[config.mk]
export PLATFORM = asap7
export DESIGN_NAME = serial_sub_17bit_with_dff_flat
export DESIGN_NICKNAME = d
export VERILOG_FILES = /design/src/rtl/serial_sub_17bit_with_dff_if.sv /design/src/rtl/serial_sub_17bit_with_dff.sv /design/src/flat_wrapper.sv
export SDC_FILE = /design/constraint.sdc
export NUM_CORES = 1
export LEC_CHECK = 0
export BUFFER_PORTS_ARGS = -buffer_cell BUFx2_ASAP7_75t_R
export CORE_ASPECT_RATIO = 0.6
export CORE_UTILIZATION = 50
export CORNER = WC
export CTS_CLUSTER_DIAMETER = 20
export CTS_CLUSTER_SIZE = 24
export DETAILED_ROUTE_END_ITERATION = 10
export PLACE_DENSITY = 0.75
export RECOVER_POWER = 100
export SLEW_MARGIN = 10
export SYNTH_ARGS = -nofsm -noshare
export SYNTH_HDL_FRONTEND = slang
export SYNTH_SLANG_ARGS = --single-unit
[constraint.sdc]
# times in ps, capacitances in fF
create_clock -name clk -period 560 [get_ports clk]
set_clock_uncertainty 5 [all_clocks]
set_input_delay 112 -clock clk [delete_from_list [all_inputs] [get_ports clk]]
set_output_delay 112 -clock clk [all_outputs]
set_load 1 [all_outputs]
[src/rtl/serial_sub_17bit_with_dff_if.sv]
// Handshake and operand/result bundle for the digit-serial subtractor.
// The master drives start and operands; the slave returns status and the result.
interface serial_sub_17bit_with_dff_if #(
    parameter int W = 16
);
    logic         start;
    logic [W:0]   minuend;
    logic [W-1:0] subtrahend;
    logic         busy;
    logic         valid;
    logic [W:0]   diff;
    logic         borrow;

    modport master (
        output start,
        output minuend,
        output subtrahend,
        input  busy,
        input  valid,
        input  diff,
        input  borrow
    );

    modport slave (
        input  start,
        input  minuend,
        input  subtrahend,
        output busy,
        output valid,
        output diff,
        output borrow
    );
endinterface

[src/rtl/serial_sub_17bit_with_dff.sv]
// Digit-serial subtractor recovering one addend from a registered adder sum:
// diff = minuend - subtrahend, STEP bits per clock, with a registered result.
module serial_sub_17bit_with_dff #(
    parameter int W    = 16,
    parameter int STEP = 4
) (
    input logic                          clk,
    input logic                          reset,
    serial_sub_17bit_with_dff_if.slave   bus
);
    localparam int NDIG = W / STEP;
    localparam int CW   = (NDIG > 1) ? $clog2(NDIG) : 1;

    typedef enum logic [1:0] {IDLE, RUN, DONE} state_t;

    state_t         state;
    logic [CW-1:0]  cnt;
    logic [W-1:0]   m_reg;
    logic [W-1:0]   s_reg;
    logic [W-1:0]   acc;
    logic           m_msb;
    logic           chain;
    logic           busy_r;
    logic           valid_r;
    logic           borrow_r;
    logic [W:0]     diff_r;

    logic [STEP:0]  dig_full;
    logic [STEP-1:0] dig;
    logic           dig_borrow;
    logic [W-1:0]   acc_next;

    // One digit of subtraction; the extra top bit of dig_full is the borrow-out.
    always_comb begin
        dig_full   = {1'b0, m_reg[STEP-1:0]} - {1'b0, s_reg[STEP-1:0]}
                   - {{STEP{1'b0}}, chain};
        dig        = dig_full[STEP-1:0];
        dig_borrow = dig_full[STEP];
        acc_next   = (acc >> STEP) | (W'(dig) << (W - STEP));
    end

    always_ff @(posedge clk or negedge reset) begin
        if (!reset) begin
            state    <= IDLE;
            cnt      <= '0;
            m_reg    <= '0;
            s_reg    <= '0;
            acc      <= '0;
            m_msb    <= 1'b0;
            chain    <= 1'b0;
            busy_r   <= 1'b0;
            valid_r  <= 1'b0;
            borrow_r <= 1'b0;
            diff_r   <= '0;
        end else begin
            case (state)
                IDLE: begin
                    if (bus.start) begin
                        m_reg  <= bus.minuend[W-1:0];
                        m_msb  <= bus.minuend[W];
                        s_reg  <= bus.subtrahend;
                        chain  <= 1'b0;
                        cnt    <= '0;
                        busy_r <= 1'b1;
                        state  <= RUN;
                    end
                end
                RUN: begin
                    // Operands shift down so the current digit is always in the low bits.
                    m_reg <= m_reg >> STEP;
                    s_reg <= s_reg >> STEP;
                    acc   <= acc_next;
                    chain <= dig_borrow;
                    cnt   <= cnt + CW'(1);
                    if (cnt == CW'(NDIG - 1)) begin
                        diff_r   <= {m_msb ^ dig_borrow, acc_next};
                        borrow_r <= ~m_msb & dig_borrow;
                        valid_r  <= 1'b1;
                        state    <= DONE;
                    end
                end
                DONE: begin
                    valid_r <= 1'b0;
                    busy_r  <= 1'b0;
                    state   <= IDLE;
                end
                default: begin
                    valid_r <= 1'b0;
                    busy_r  <= 1'b0;
                    state   <= IDLE;
                end
            endcase
        end
    end

    assign bus.busy   = busy_r;
    assign bus.valid  = valid_r;
    assign bus.diff   = diff_r;
    assign bus.borrow = borrow_r;

endmodule

[src/flat_wrapper.sv]
// flat-port wrapper written by rule: the top's interface ports become plain ports
module serial_sub_17bit_with_dff_flat 
#(
    parameter int W    = 16,
    parameter int STEP = 4
)
  (clk, reset, bus_start, bus_minuend, bus_subtrahend, bus_busy, bus_valid, bus_diff, bus_borrow);
  serial_sub_17bit_with_dff_if #(.W(W)) bus_i ();
  input logic clk;
  input logic reset;
  input wire logic [$bits(bus_i.start)-1:0] bus_start;
  input wire logic [$bits(bus_i.minuend)-1:0] bus_minuend;
  input wire logic [$bits(bus_i.subtrahend)-1:0] bus_subtrahend;
  output wire logic [$bits(bus_i.busy)-1:0] bus_busy;
  output wire logic [$bits(bus_i.valid)-1:0] bus_valid;
  output wire logic [$bits(bus_i.diff)-1:0] bus_diff;
  output wire logic [$bits(bus_i.borrow)-1:0] bus_borrow;
  assign bus_i.start = bus_start;
  assign bus_i.minuend = bus_minuend;
  assign bus_i.subtrahend = bus_subtrahend;
  assign bus_busy = bus_i.busy;
  assign bus_valid = bus_i.valid;
  assign bus_diff = bus_i.diff;
  assign bus_borrow = bus_i.borrow;
  serial_sub_17bit_with_dff #(.W(W), .STEP(STEP)) u_core (.clk(clk), .reset(reset), .bus(bus_i));
endmodule
Yosys cells after proc, flatten, opt, wreduce, memory -nomap -nowiden
Index checks and enable logic that the tools add are counted.
{"block": "word_totals", "inputBits": 36, "out_inout_bits": 20, "word_cells": 47, "register_bits": 74}
{"block": "op_classes", "n_mux": 15, "bitwise_logic": 6, "n_eq_ne": 4, "n_reduce_logical": 8, "addsub": 3}
{"operator": "$pmux 16 s2", "n": 2}
{"operator": "$mux 16", "n": 2}
{"operator": "$or 12x16->16", "n": 1}
{"operator": "$reduce_and 2->1", "n": 6}
{"operator": "$pmux 2 s2", "n": 2}
{"operator": "$mux 2", "n": 3}
{"operator": "$pmux 1 s2", "n": 3}
{"operator": "$sub 4x4->5", "n": 1}
{"operator": "$sub 5x1->5", "n": 1}
{"operator": "$mux 1", "n": 3}
{"operator": "$not 1->1", "n": 3}
{"operator": "$add 2x1->2 const B", "n": 1}
{"operator": "$eq 2x1->1 const B", "n": 1}
{"operator": "$eq 2x2->1 const B", "n": 1}
{"operator": "$logic_not 2->1", "n": 1}
{"operator": "$ne 2x1->1 const B", "n": 1}
{"operator": "$ne 2x2->1 const B", "n": 1}
{"operator": "$reduce_bool 2->1", "n": 1}
{"operator": "$and 1x1->1", "n": 1}
{"operator": "$xor 1x1->1", "n": 1}

Longest topological paths before layout
Gate-level depths: netlist of run 1.
{"block": "logic_depth", "depth_word": 3, "ltp_mapped": 10, "mapped_depth_nobuf": 10}

Worst setup path before layout of run 1
OpenSTA, ideal clock, no wires.
{"block": "synth_path", "path_type": "flip-flop to flip-flop", "from": "register u_core.s_reg[0]", "to": "register u_core.acc[15]", "path_buffers": 0, "arrival_time_ps": 442.6, "synth_period_minus_slack_ps": 485.4, "path_stages_with_launch": 11, "setup_ps": 37.8, "slack_ps": 74.6, "t_required_ps": 517.2, "path_cell_list": "DFFASRHQNx1 INVx1 FAx1 INVx1 FAx1 INVx1 FAx1 XNOR2x2 XNOR2x2 AND2x2 AOI21x1"}
{"block": "synth_via", "elab_chain_cells": 3}
{"element": "from (decl)", "line": "serial_sub_17bit_with_dff.sv:19", "rtl": "logic [W-1:0] s_reg;"}
{"element": "from (signal assigned)", "line": "serial_sub_17bit_with_dff.sv:61", "rtl": "s_reg <= bus.subtrahend;"}
{"element": "from (signal assigned)", "line": "serial_sub_17bit_with_dff.sv:71", "rtl": "s_reg <= s_reg >> STEP;"}
{"element": "$sub 4x4->5", "line": "serial_sub_17bit_with_dff.sv:35", "rtl": "dig_full = {1'b0, m_reg[STEP-1:0]} - {1'b0, s_reg[STEP-1:0]}"}
{"element": "$sub 5x1->5", "line": "serial_sub_17bit_with_dff.sv:36", "rtl": "- {{STEP{1'b0}}, chain};"}
{"element": "$or 12x16->16", "line": "serial_sub_17bit_with_dff.sv:39", "rtl": "acc_next = (acc >> STEP) | (W'(dig) << (W - STEP));"}
{"element": "to (signal assigned)", "line": "serial_sub_17bit_with_dff.sv:72", "rtl": "acc <= acc_next;"}
{"element": "to (decl)", "line": "serial_sub_17bit_with_dff.sv:20", "rtl": "logic [W-1:0] acc;"}
No other way between the ends.
A chain may end at the register's enable or synchronous reset.

Worst setup path after layout of run 1
Same ends and word-level chain as after synthesis.

==> out/metrics.csv, run 1 <==
stage,metric,value,unit
grt,first-pass GRT wire length,1480,um
logic_synthesis,Synth Warn #,1,
logic_synthesis,area share of the largest cell type after synthesis,53.5,%
sta,fin crit period,511,ps
floorplanning,die area,144,um^2
pwr,clock network fraction of total power,14.2,%
logic_synthesis,"area leader, netlist",DFFASRHQNx1,
floorplanning,Starting Density,51.3,%
status,status,finished clean,
sta,RSZ-0062 raised after global routing,false,
cts,clock slew at reported path FFs,32,ps
cts,post-cts repair resize count,0,
critical_path,Worst Setup End Kind,flip-flop,
critical_path,CP Launch Point,u_core.s_reg[0],
final_layout,post-route design area,58.9,um^2
cts,CTS max path bufs,2,
floorplanning,core area,96.8,um^2
cts,TritonCTS clock tree,done,
final_layout,Final Non-Filler Cells,510,
grt,vias in the first global route,3182,
pwr,P_int,410,uW
logic_synthesis,count of state elements after synthesis,70,
pwr,Reg power frac,37.5,%
floorplanning,Die X-Extent,14.9,um
route,routed vias/inst,6.56,
place,"Cell Area, Placed",56.9,um^2
cts,CTS Hold Bufs,0,
pwr,sw frac,36.6,%
logic_synthesis,Cells after Synth,330,
pwr,Worst VDD drop,2.86,mV
job,Max Cap Viol,0,
sta,Slew Limit Headroom,5.60,%
route,DRC Markers,0,
place,RePlAce Congestion,0.534,
pwr,Leak,475,nW
place,PortBufs,55,
critical_path,Critical Path Source Type,flip-flop,
sta,period utilization,91.3,%
place,post-DP HPWL,642,um
cts,CTS buffer count,9,
place,Inst Count DP,494,
sta,Fin Setup TNS,0,ps
final_layout,fillers,524,
route,ANT nets after route,0,
route,per-cell routed wire length,1.76,um
pwr,Overall Power,648,uW
pwr,Combinational Power Share,48.3,%
final_layout,# diodes,0,
critical_path,Crit Path Max Fanout,2,
route,final WL,897,um
critical_path,"Data arrival, critical path",562,ps
final_layout,nets,488,
cts,Num Clock Sinks,70,
grt,largest net degree at the start of global routing,47,
critical_path,critical path type,flip-flop to flip-flop,
final_layout,Largest register FFs,17,
route,vias,3344,
logic_synthesis,top post-synthesis cells by area,"DFFASRHQNx1, AOI21x1, OA211x2, INVx1, OR3x1",
sta,Final setup viols,0,
grt,GR Overflow Total,0,
sta,Worst Tran Pin Value,302,ps
cts,clk root buf,BUFx4,
cts,setup bufs post-CTS,0,
critical_path,RR Startpoint,u_core.s_reg[0],
route,Iteration-0 DRC Markers,118,
floorplanning,Die Y,9.72,um
sta,f_max,1960,MHz
route,Pre-antenna DRT Iters,4,
logic_synthesis,Post-Syn Area,49.6,um^2
logic_synthesis,"Seq/Total Area, Yosys",53.5,%
logic_synthesis,"Avg Cell Area, Syn",0.150,um^2
critical_path,Worst EP required,611,ps
final_layout,post-layout util,60.9,%
floorplanning,row count,28,
final_layout,share of cells above drive strength 1,28.9,%
grt,aggregate global-route resource usage,7.85,%
final_layout,Area Growth Syn to Fin,18.7,%
pwr,pwr/cell area,11000,nW/um^2
pwr,P_sw,237,uW
sta,final hold vios,0,
min_path,Worst Hold Class,input port to async pin,
floorplanning,IO Pins,56,
cts,clock latency on the worst-skew pair,90,ps
logic_synthesis,synth unique cells,24,
sta,Max Slew Vio Count,0,
cts,H-tree depth,3,
cells in the final DEF (no fill, tap or decap), drive strengths merged:
| master | n |
|---|---|
| FA | 3 |
| NOR2 | 6 |
| OAI22 | 2 |
| AO21 | 13 |
| OR4 | 2 |
| AO22 | 9 |
| AND2 | 6 |
| AOI21 | 33 |
| MAJ | 2 |
| OR3 | 24 |
| TIEHI | 70 |
| OA21 | 17 |
| AND3 | 10 |
| AO31 | 1 |
| INV | 66 |
| OA211 | 25 |
| NAND2 | 16 |
| BUF | 76 |
| DFFASRHQN | 70 |
| XNOR2 | 2 |
| OAI21 | 1 |
kinds of logic after synthesis:
| family | Yosys count | share of synthesized area, % |
|---|---|---|
| XOR/XNOR | 2 | 0.646 |
| AO/OA/AOI/OAI | 101 | 23.1 |
| flip-flops | 70 | 53.5 |
| buffers and inverters | 87 | 9.61 |
| AND/OR/NAND/NOR | 64 | 11.3 |
| adder cells (fa/ha/maj) | 5 | 1.76 |
| other | 1 | 0.0881 |
layer usage:
layer	global-route usage, %	vias up	wire (um)
M3	13.9	224	405
M4	3.26	45	105
M5	3.12	0	43
M1	-	1245	-
M7	0	-	0
M2	18.7	1830	343
M6	0	0	0
final cells by class:
class / count / area [um^2] / share of cell area (%)
Tap cell: 56 / 1.63 / 2.77
Sequential cell: 70 / 26.5 / 45.0
Clock inverter: 1 / 0.0729 / 0.124
Timing Repair Buffer: 61 / 4.45 / 7.55
Clock buffer: 15 / 2.03 / 3.44
Tie cell: 70 / 3.06 / 5.20
Multi-Input combinational cell: 172 / 18.3 / 31.0
Inverter: 65 / 2.86 / 4.85
power by group through the flow:
stage	Sequential (mW)	Clock, mW	Combinational, mW
after floorplan	0.239	0	0.280
after global placement	0.245	0	0.310
after detailed placement	0.246	0	0.314
after CTS	0.243	0.0926	0.316
after global routing	0.247	0.0962	0.331
final	0.243	0.0919	0.313
stage by stage:
step	hold WS [ps]	worst slack, ps
3_5_place_dp	78.0	49.0
5_1_grt	35.8	31.0
3_3_place_gp	76.9	61.9
4_1_cts	23.1	47.4
6_report	40.6	49.0
2_1_floorplan	74.2	74.6
worst max-delay path, cell delays in order (launching register included):
cell and delay, ps:
DFFASRHQNx1 96, INVx1 28, FAx1 37, INVx1 28, FAx1 49, INVx1 33
FAx1 40, XNOR2x2 65, XNOR2x2 44, AND2x2 33, AOI21x1 18
final timing paths:
check	end	slack, ps	cells past startpoint
max in group asynchronous	u_core.m_reg[2]	278	2
max reg2reg	u_core.acc[15]	49	10
min reg2reg	u_core.s_reg[11]	77	1
max	u_core.acc[15]	49	10
min	u_core.bus.busy	41	1
min in group clk	u_core.m_reg[15]	41	2
Yosys cell counts (all sizes together):
cell type and n:
AOI21 33, DFFASRHQN 70, AO31 1, BUF 22
AND2 6, MAJ 2, NOR2 6, OA211 25
AO21 13, NAND2 16, OAI22 2, OA21 17
AO22 9, OR4 2, INV 65, AND3 10
TIEHI 1, OAI21 1, XNOR2 2, OR3 24
FA 3
Power figures use the tool's default switching activity.
==> run 2, diff against run 1 <==
--- a/config.mk
+++ b/config.mk
@@ -6,7 +6,6 @@
 export NUM_CORES = 1
 export LEC_CHECK = 0
 export BUFFER_PORTS_ARGS = -buffer_cell BUFx2_ASAP7_75t_R
-export CORE_ASPECT_RATIO = 0.6
 export CORE_UTILIZATION = 50
 export CORNER = WC
 export CTS_CLUSTER_DIAMETER = 20
==> run 2 against run 1 <==
Against the previous run: setup slack got worse by 15 ps; register-to-register slack got worse by 15 ps; hold slack lost 14 ps; total power is 3.4% lower; flip-flop and latch count is the same; routed wire length is 3.2% lower; sequential power barely moved; via count down 2.2%; largest cell class unchanged.
==> out/metrics.csv, run 2 (synthesis results as in run 1) <==
stage,metric,value,unit
status,status,finished clean,
grt,first-pass GRT wire length,1440,um
final_layout,most frequent cells in the layout,"DFFASRHQNx1, TIEHIx1, BUFx2, INVx1, AOI21x1",
critical_path,RR Startpoint,u_core.s_reg[0],
cts,clock slew at reported path FFs,59,ps
sta,Max Slew Vio Count,0,
route,ANT nets after route,0,
cts,TritonCTS clock tree,done,
critical_path,"Data arrival, critical path",588,ps
final_layout,Area Growth Syn to Fin,18.8,%
route,routed vias/inst,6.23,
grt,largest net degree at the start of global routing,46,
final_layout,# diodes,0,
route,Iteration-0 DRC Markers,164,
route,per-cell routed wire length,1.65,um
critical_path,Worst Setup End Kind,flip-flop,
cts,H-tree depth,3,
min_path,Worst Hold Depth,2,
sta,RSZ-0062 raised after global routing,false,
cts,clk root buf,BUFx2,
cts,setup bufs post-CTS,0,
floorplanning,core area,96.6,um^2
pwr,Overall Power,626,uW
route,M4 WL post-DR,95,um
critical_path,critical path type,flip-flop to flip-flop,
cts,CTS buffer count,9,
sta,f_max,1900,MHz
final_layout,share of cells above drive strength 1,28.7,%
sta,period utilization,93.9,%
critical_path,crit path to,u_core.bus.diff[15],
cts,CTS max path bufs,2,
floorplanning,row count,36,
cts,Num Clock Sinks,70,
route,M2 WL,291,um
place,post-DP HPWL,610,um
sta,Fin Setup TNS,0,ps
place,RePlAce Congestion,0.541,
route,vias,3270,
min_path,Worst Hold Class,input port to flip-flop,
sta,final hold slack,26.7,ps
critical_path,RR Endpoint,u_core.bus.diff[15],
route,M3 WL,447,um
sta,Worst Tran Pin Value,293,ps
sta,Slew Limit Headroom,8.56,%
critical_path,Crit Path Max Fanout,2,
final_layout,Largest register FFs,17,
floorplanning,Starting Density,51.4,%
grt,GR Overflow Total,0,
cts,CTS Hold Bufs,0,
sta,final hold vios,0,
critical_path,CP Launch Point,u_core.s_reg[0],
floorplanning,IO Pins,56,
pwr,pwr/cell area,10600,nW/um^2
floorplanning,Die X-Extent,12.0,um
final_layout,fillers,527,
job,Max Cap Viol,0,
grt,vias in the first global route,3237,
critical_path,worst r2r path cells,10,
cts,post-cts repair resize count,0,
sta,fin crit period,526,ps
final_layout,nets,487,
route,DRC Markers,0,
route,Pre-antenna DRT Iters,4,
route,final WL,868,um
sta,Final setup viols,0,
critical_path,Critical Path Source Type,flip-flop,
final_layout,Multi-input gate area,18.3,um^2
critical_path,R2R setup slack,34,ps
critical_path,Worst EP required,622,ps
cts,clock latency on the worst-skew pair,97,ps
floorplanning,Die Y,12.0,um
place,PortBufs,55,
floorplanning,die area,143,um^2
final_layout,sequential standard cell area,26.5,um^2
pwr,Leak,460,nW
pwr,Worst VDD drop,3.62,mV
grt,aggregate global-route resource usage,8.00,%
-- run 2: changes by cell type in the layout (fill, tap and decap cells not counted) --
cell and change:
INVx4 +2, CKINVDCx5p33 +1, BUFx8 -4, BUFx4 -9, BUFx2 +8, INVx5 +1
-- run 2: worst min-delay path by stage --
stage                                start  slack (ps)                   to
after global routing       bus_minuend[15]          15     u_core.m_reg[15]
after detailed placement   u_core.s_reg[6]          79      u_core.s_reg[6]
after CTS                            reset          10  u_core.bus.diff[10]
final                      bus_minuend[15]          27     u_core.m_reg[15]
after global placement    u_core.s_reg[11]          77     u_core.s_reg[11]
after floorplan           u_core.s_reg[10]          74     u_core.s_reg[10]
-- run 2: layout make-up --
type,count,area share [%]
clock buffer,11,1.81
clock inverter,5,1.14
inverter,65,4.85
multi-input combinational,172,31.0
sequential,70,45.0
tap,72,3.56
tie,70,5.19
timing repair buffer,60,7.42
-- run 2: critical path, stage by stage (launching register included) --
cell	delay, ps
DFFASRHQNx1	104
INVx1	30
FAx1	41
INVx1	30
FAx1	48
INVx1	33
FAx1	40
XNOR2x2	65
XNOR2x2	44
NAND2x1	18
OA21x2	40
-- run 2: report_power, final --
group / switching [mW] / internal [mW]
Clock: 0.0432 / 0.0286
Sequential: 0.0414 / 0.200
Combinational: 0.156 / 0.156
Total: 0.241 / 0.385
-- run 2: metrics by stage --
step	cell area [um^2]	utilization, %	std cells	setup WS (ps)
floorplan	52.6	-	399	74.6
global placement	57.3	59.3	509	61.7
detailed placement	57.3	59.3	509	50.2
CTS	59.0	61.1	525	34.4
global route	58.9	61.0	525	15.9
finish	58.9	61.0	525	34.4
-- run 2: routing by layer --
layer / global-route usage [%] / vias up / part of all wire [%]
M1: - / 1243 / -
M2: 16.3 / 1806 / 34
M3: 16.9 / 185 / 51
M4: 3.51 / 36 / 11
M5: 2.62 / 0 / 3.9
M6: 0 / 0 / 0
M7: 0 / - / 0
==> run 3, diff against run 2 <==
--- a/config.mk
+++ b/config.mk
@@ -6,6 +6,7 @@
 export NUM_CORES = 1
 export LEC_CHECK = 0
 export BUFFER_PORTS_ARGS = -buffer_cell BUFx2_ASAP7_75t_R
+export CORE_MARGIN = 0.75
 export CORE_UTILIZATION = 50
 export CORNER = WC
 export CTS_CLUSTER_DIAMETER = 20
==> run 3 against run 2 <==
Against the previous run: first-iteration DRC count shrank 27%; highest routed layer unchanged; core utilization decreased by 0.45 points; global-route usage increased by 0.39 points; sequential share of layout area rose by 0.34 points; critical path type unchanged.
==> out/metrics.csv, run 3 (synthesis results as in run 1) <==
stage,metric,value,unit
status,status,finished clean,
sta,final hold vios,0,
route,routed vias/inst,6.38,
route,Iteration-0 DRC Markers,120,
route,per-cell routed wire length,1.65,um
sta,Slew Limit Headroom,20.4,%
critical_path,Worst Setup End Kind,flip-flop,
floorplanning,Die Y,11.5,um
critical_path,worst r2r path cells,10,
cts,CTS Hold Bufs,0,
grt,Top Usage Layer GRT,M2,
sta,final hold slack,23.9,ps
grt,grt M3 use,17.8,%
final_layout,share of cells above drive strength 1,28.7,%
critical_path,critical path type,flip-flop to flip-flop,
grt,GR Overflow Total,0,
sta,f_max,1940,MHz
final_layout,most frequent cells in the layout,"BUFx2, DFFASRHQNx1, TIEHIx1, INVx1, AOI21x1",
route,vias,3348,
place,post-DP HPWL,605,um
sta,Final Worst Setup Slack,43.3,ps
cts,CTS max path bufs,2,
place,PortBufs,55,
pwr,Leak,455,nW
critical_path,RR Endpoint,u_core.acc[15],
sta,Final setup viols,0,
cts,setup bufs post-CTS,0,
place,pre-CTS WS,54.9,ps
min_path,Hold Startpoint,bus_minuend[14],
grt,largest net degree at the start of global routing,37,
final_layout,Largest register FFs,17,
cts,Num Clock Sinks,70,
floorplanning,Starting Density,51.4,%
cts,TritonCTS clock tree,done,
job,Max Cap Viol,0,
final_layout,# diodes,0,
cts,clock slew at reported path FFs,63,ps
cts,H-tree depth,3,
cts,clock latency on the worst-skew pair,99,ps
route,final WL,866,um
grt,M4 usage,2.08,%
cts,post-cts repair resize count,0,
sta,period utilization,92.3,%
critical_path,"Data arrival, critical path",575,ps
cts,clk root buf,BUFx2,
grt,aggregate global-route resource usage,8.39,%
grt,vias in the first global route,3206,
route,DRC Markers,0,
final_layout,Area Growth Syn to Fin,17.9,%
route,ANT nets after route,0,
critical_path,R2R setup slack,43,ps
floorplanning,core area,96.6,um^2
floorplanning,die area,131,um^2
floorplanning,row count,36,
sta,Fin Setup TNS,0,ps
critical_path,Critical Path Source Type,flip-flop,
critical_path,Crit Path Max Fanout,2,
place,RePlAce Congestion,0.557,
grt,GRT M2 Usage,18.3,%
floorplanning,IO Pins,56,
sta,Max Slew Vio Count,0,
pwr,Worst VDD drop,3.60,mV
min_path,Hold Path End,u_core.m_reg[14],
pwr,pwr/cell area,10600,nW/um^2
final_layout,fillers,533,
min_path,Worst Hold Depth,2,
route,Pre-antenna DRT Iters,4,
final_layout,sequential standard cell area,26.5,um^2
grt,first-pass GRT wire length,1460,um
final_layout,nets,487,
sta,RSZ-0062 raised after global routing,false,
sta,fin crit period,517,ps
min_path,Worst Hold Class,input port to flip-flop,
floorplanning,Die X-Extent,11.5,um
cts,CTS buffer count,9,
final_layout,Multi-input gate area,18.3,um^2
critical_path,RR Startpoint,u_core.s_reg[0],
sta,Worst Tran Pin Value,255,ps
critical_path,Worst EP required,618,ps
## run 3: cell types whose count changed in the layout (fill, tap and decap cells not counted), sizes merged
cell / before / now
BUF: 71 / 70
INV: 69 / 71
CKINVDC: 1 / 0
## run 3: per-stage QoR
step	total power [mW]	instance area, um^2	utilization (%)	std cells
final	0.618	58.5	60.6	525
after global routing	0.644	58.5	60.6	525
after CTS	0.619	58.6	60.7	525
after detailed placement	0.558	57.3	59.4	509
after global placement	0.552	57.3	59.4	509
after floorplan	0.519	52.6	-	399
## run 3: critical path, cell delays in order, from the launching register on
cell	delay, ps
DFFASRHQNx1	105
INVx1	28
FAx1	38
INVx1	28
FAx1	47
INVx1	33
FAx1	39
XNOR2x2	65
XNOR2x2	43
AND2x2	33
AOI21x1	18
## run 3: report_power, final
part           internal (mW)  total [mW]  leakage, nW  switching (mW)
combinational          0.156       0.310          266           0.154
clock                 0.0192      0.0639         19.0          0.0447
sequential             0.200       0.244          170          0.0435
## run 3: area by class of cell
cell class	instances	area share, %
flip-flops and latches	70	45.4
clock buffers	10	1.25
clock inverters	6	0.972
multi-input cells	172	31.2
well taps	72	3.59
repair buffers	60	7.48
inverters	65	4.88
tie cells	70	5.23
## run 3: worst max-delay path by stage
stage	start	end	slack, ps
6_report	u_core.s_reg[0]	u_core.acc[15]	43
5_1_grt	u_core.s_reg[0]	u_core.acc[15]	17
4_1_cts	u_core.s_reg[0]	u_core.acc[15]	42
3_5_place_dp	u_core.s_reg[0]	u_core.bus.diff[15]	55
2_1_floorplan	u_core.s_reg[0]	u_core.acc[15]	75
3_3_place_gp	u_core.s_reg[0]	u_core.acc[15]	61
## run 3: routing by layer
layer / routed length, um / vias up
M7: 0 / -
M6: 0 / 0
M5: 26 / 0
M4: 75 / 35
M3: 448 / 215
M2: 315 / 1855
M1: - / 1243
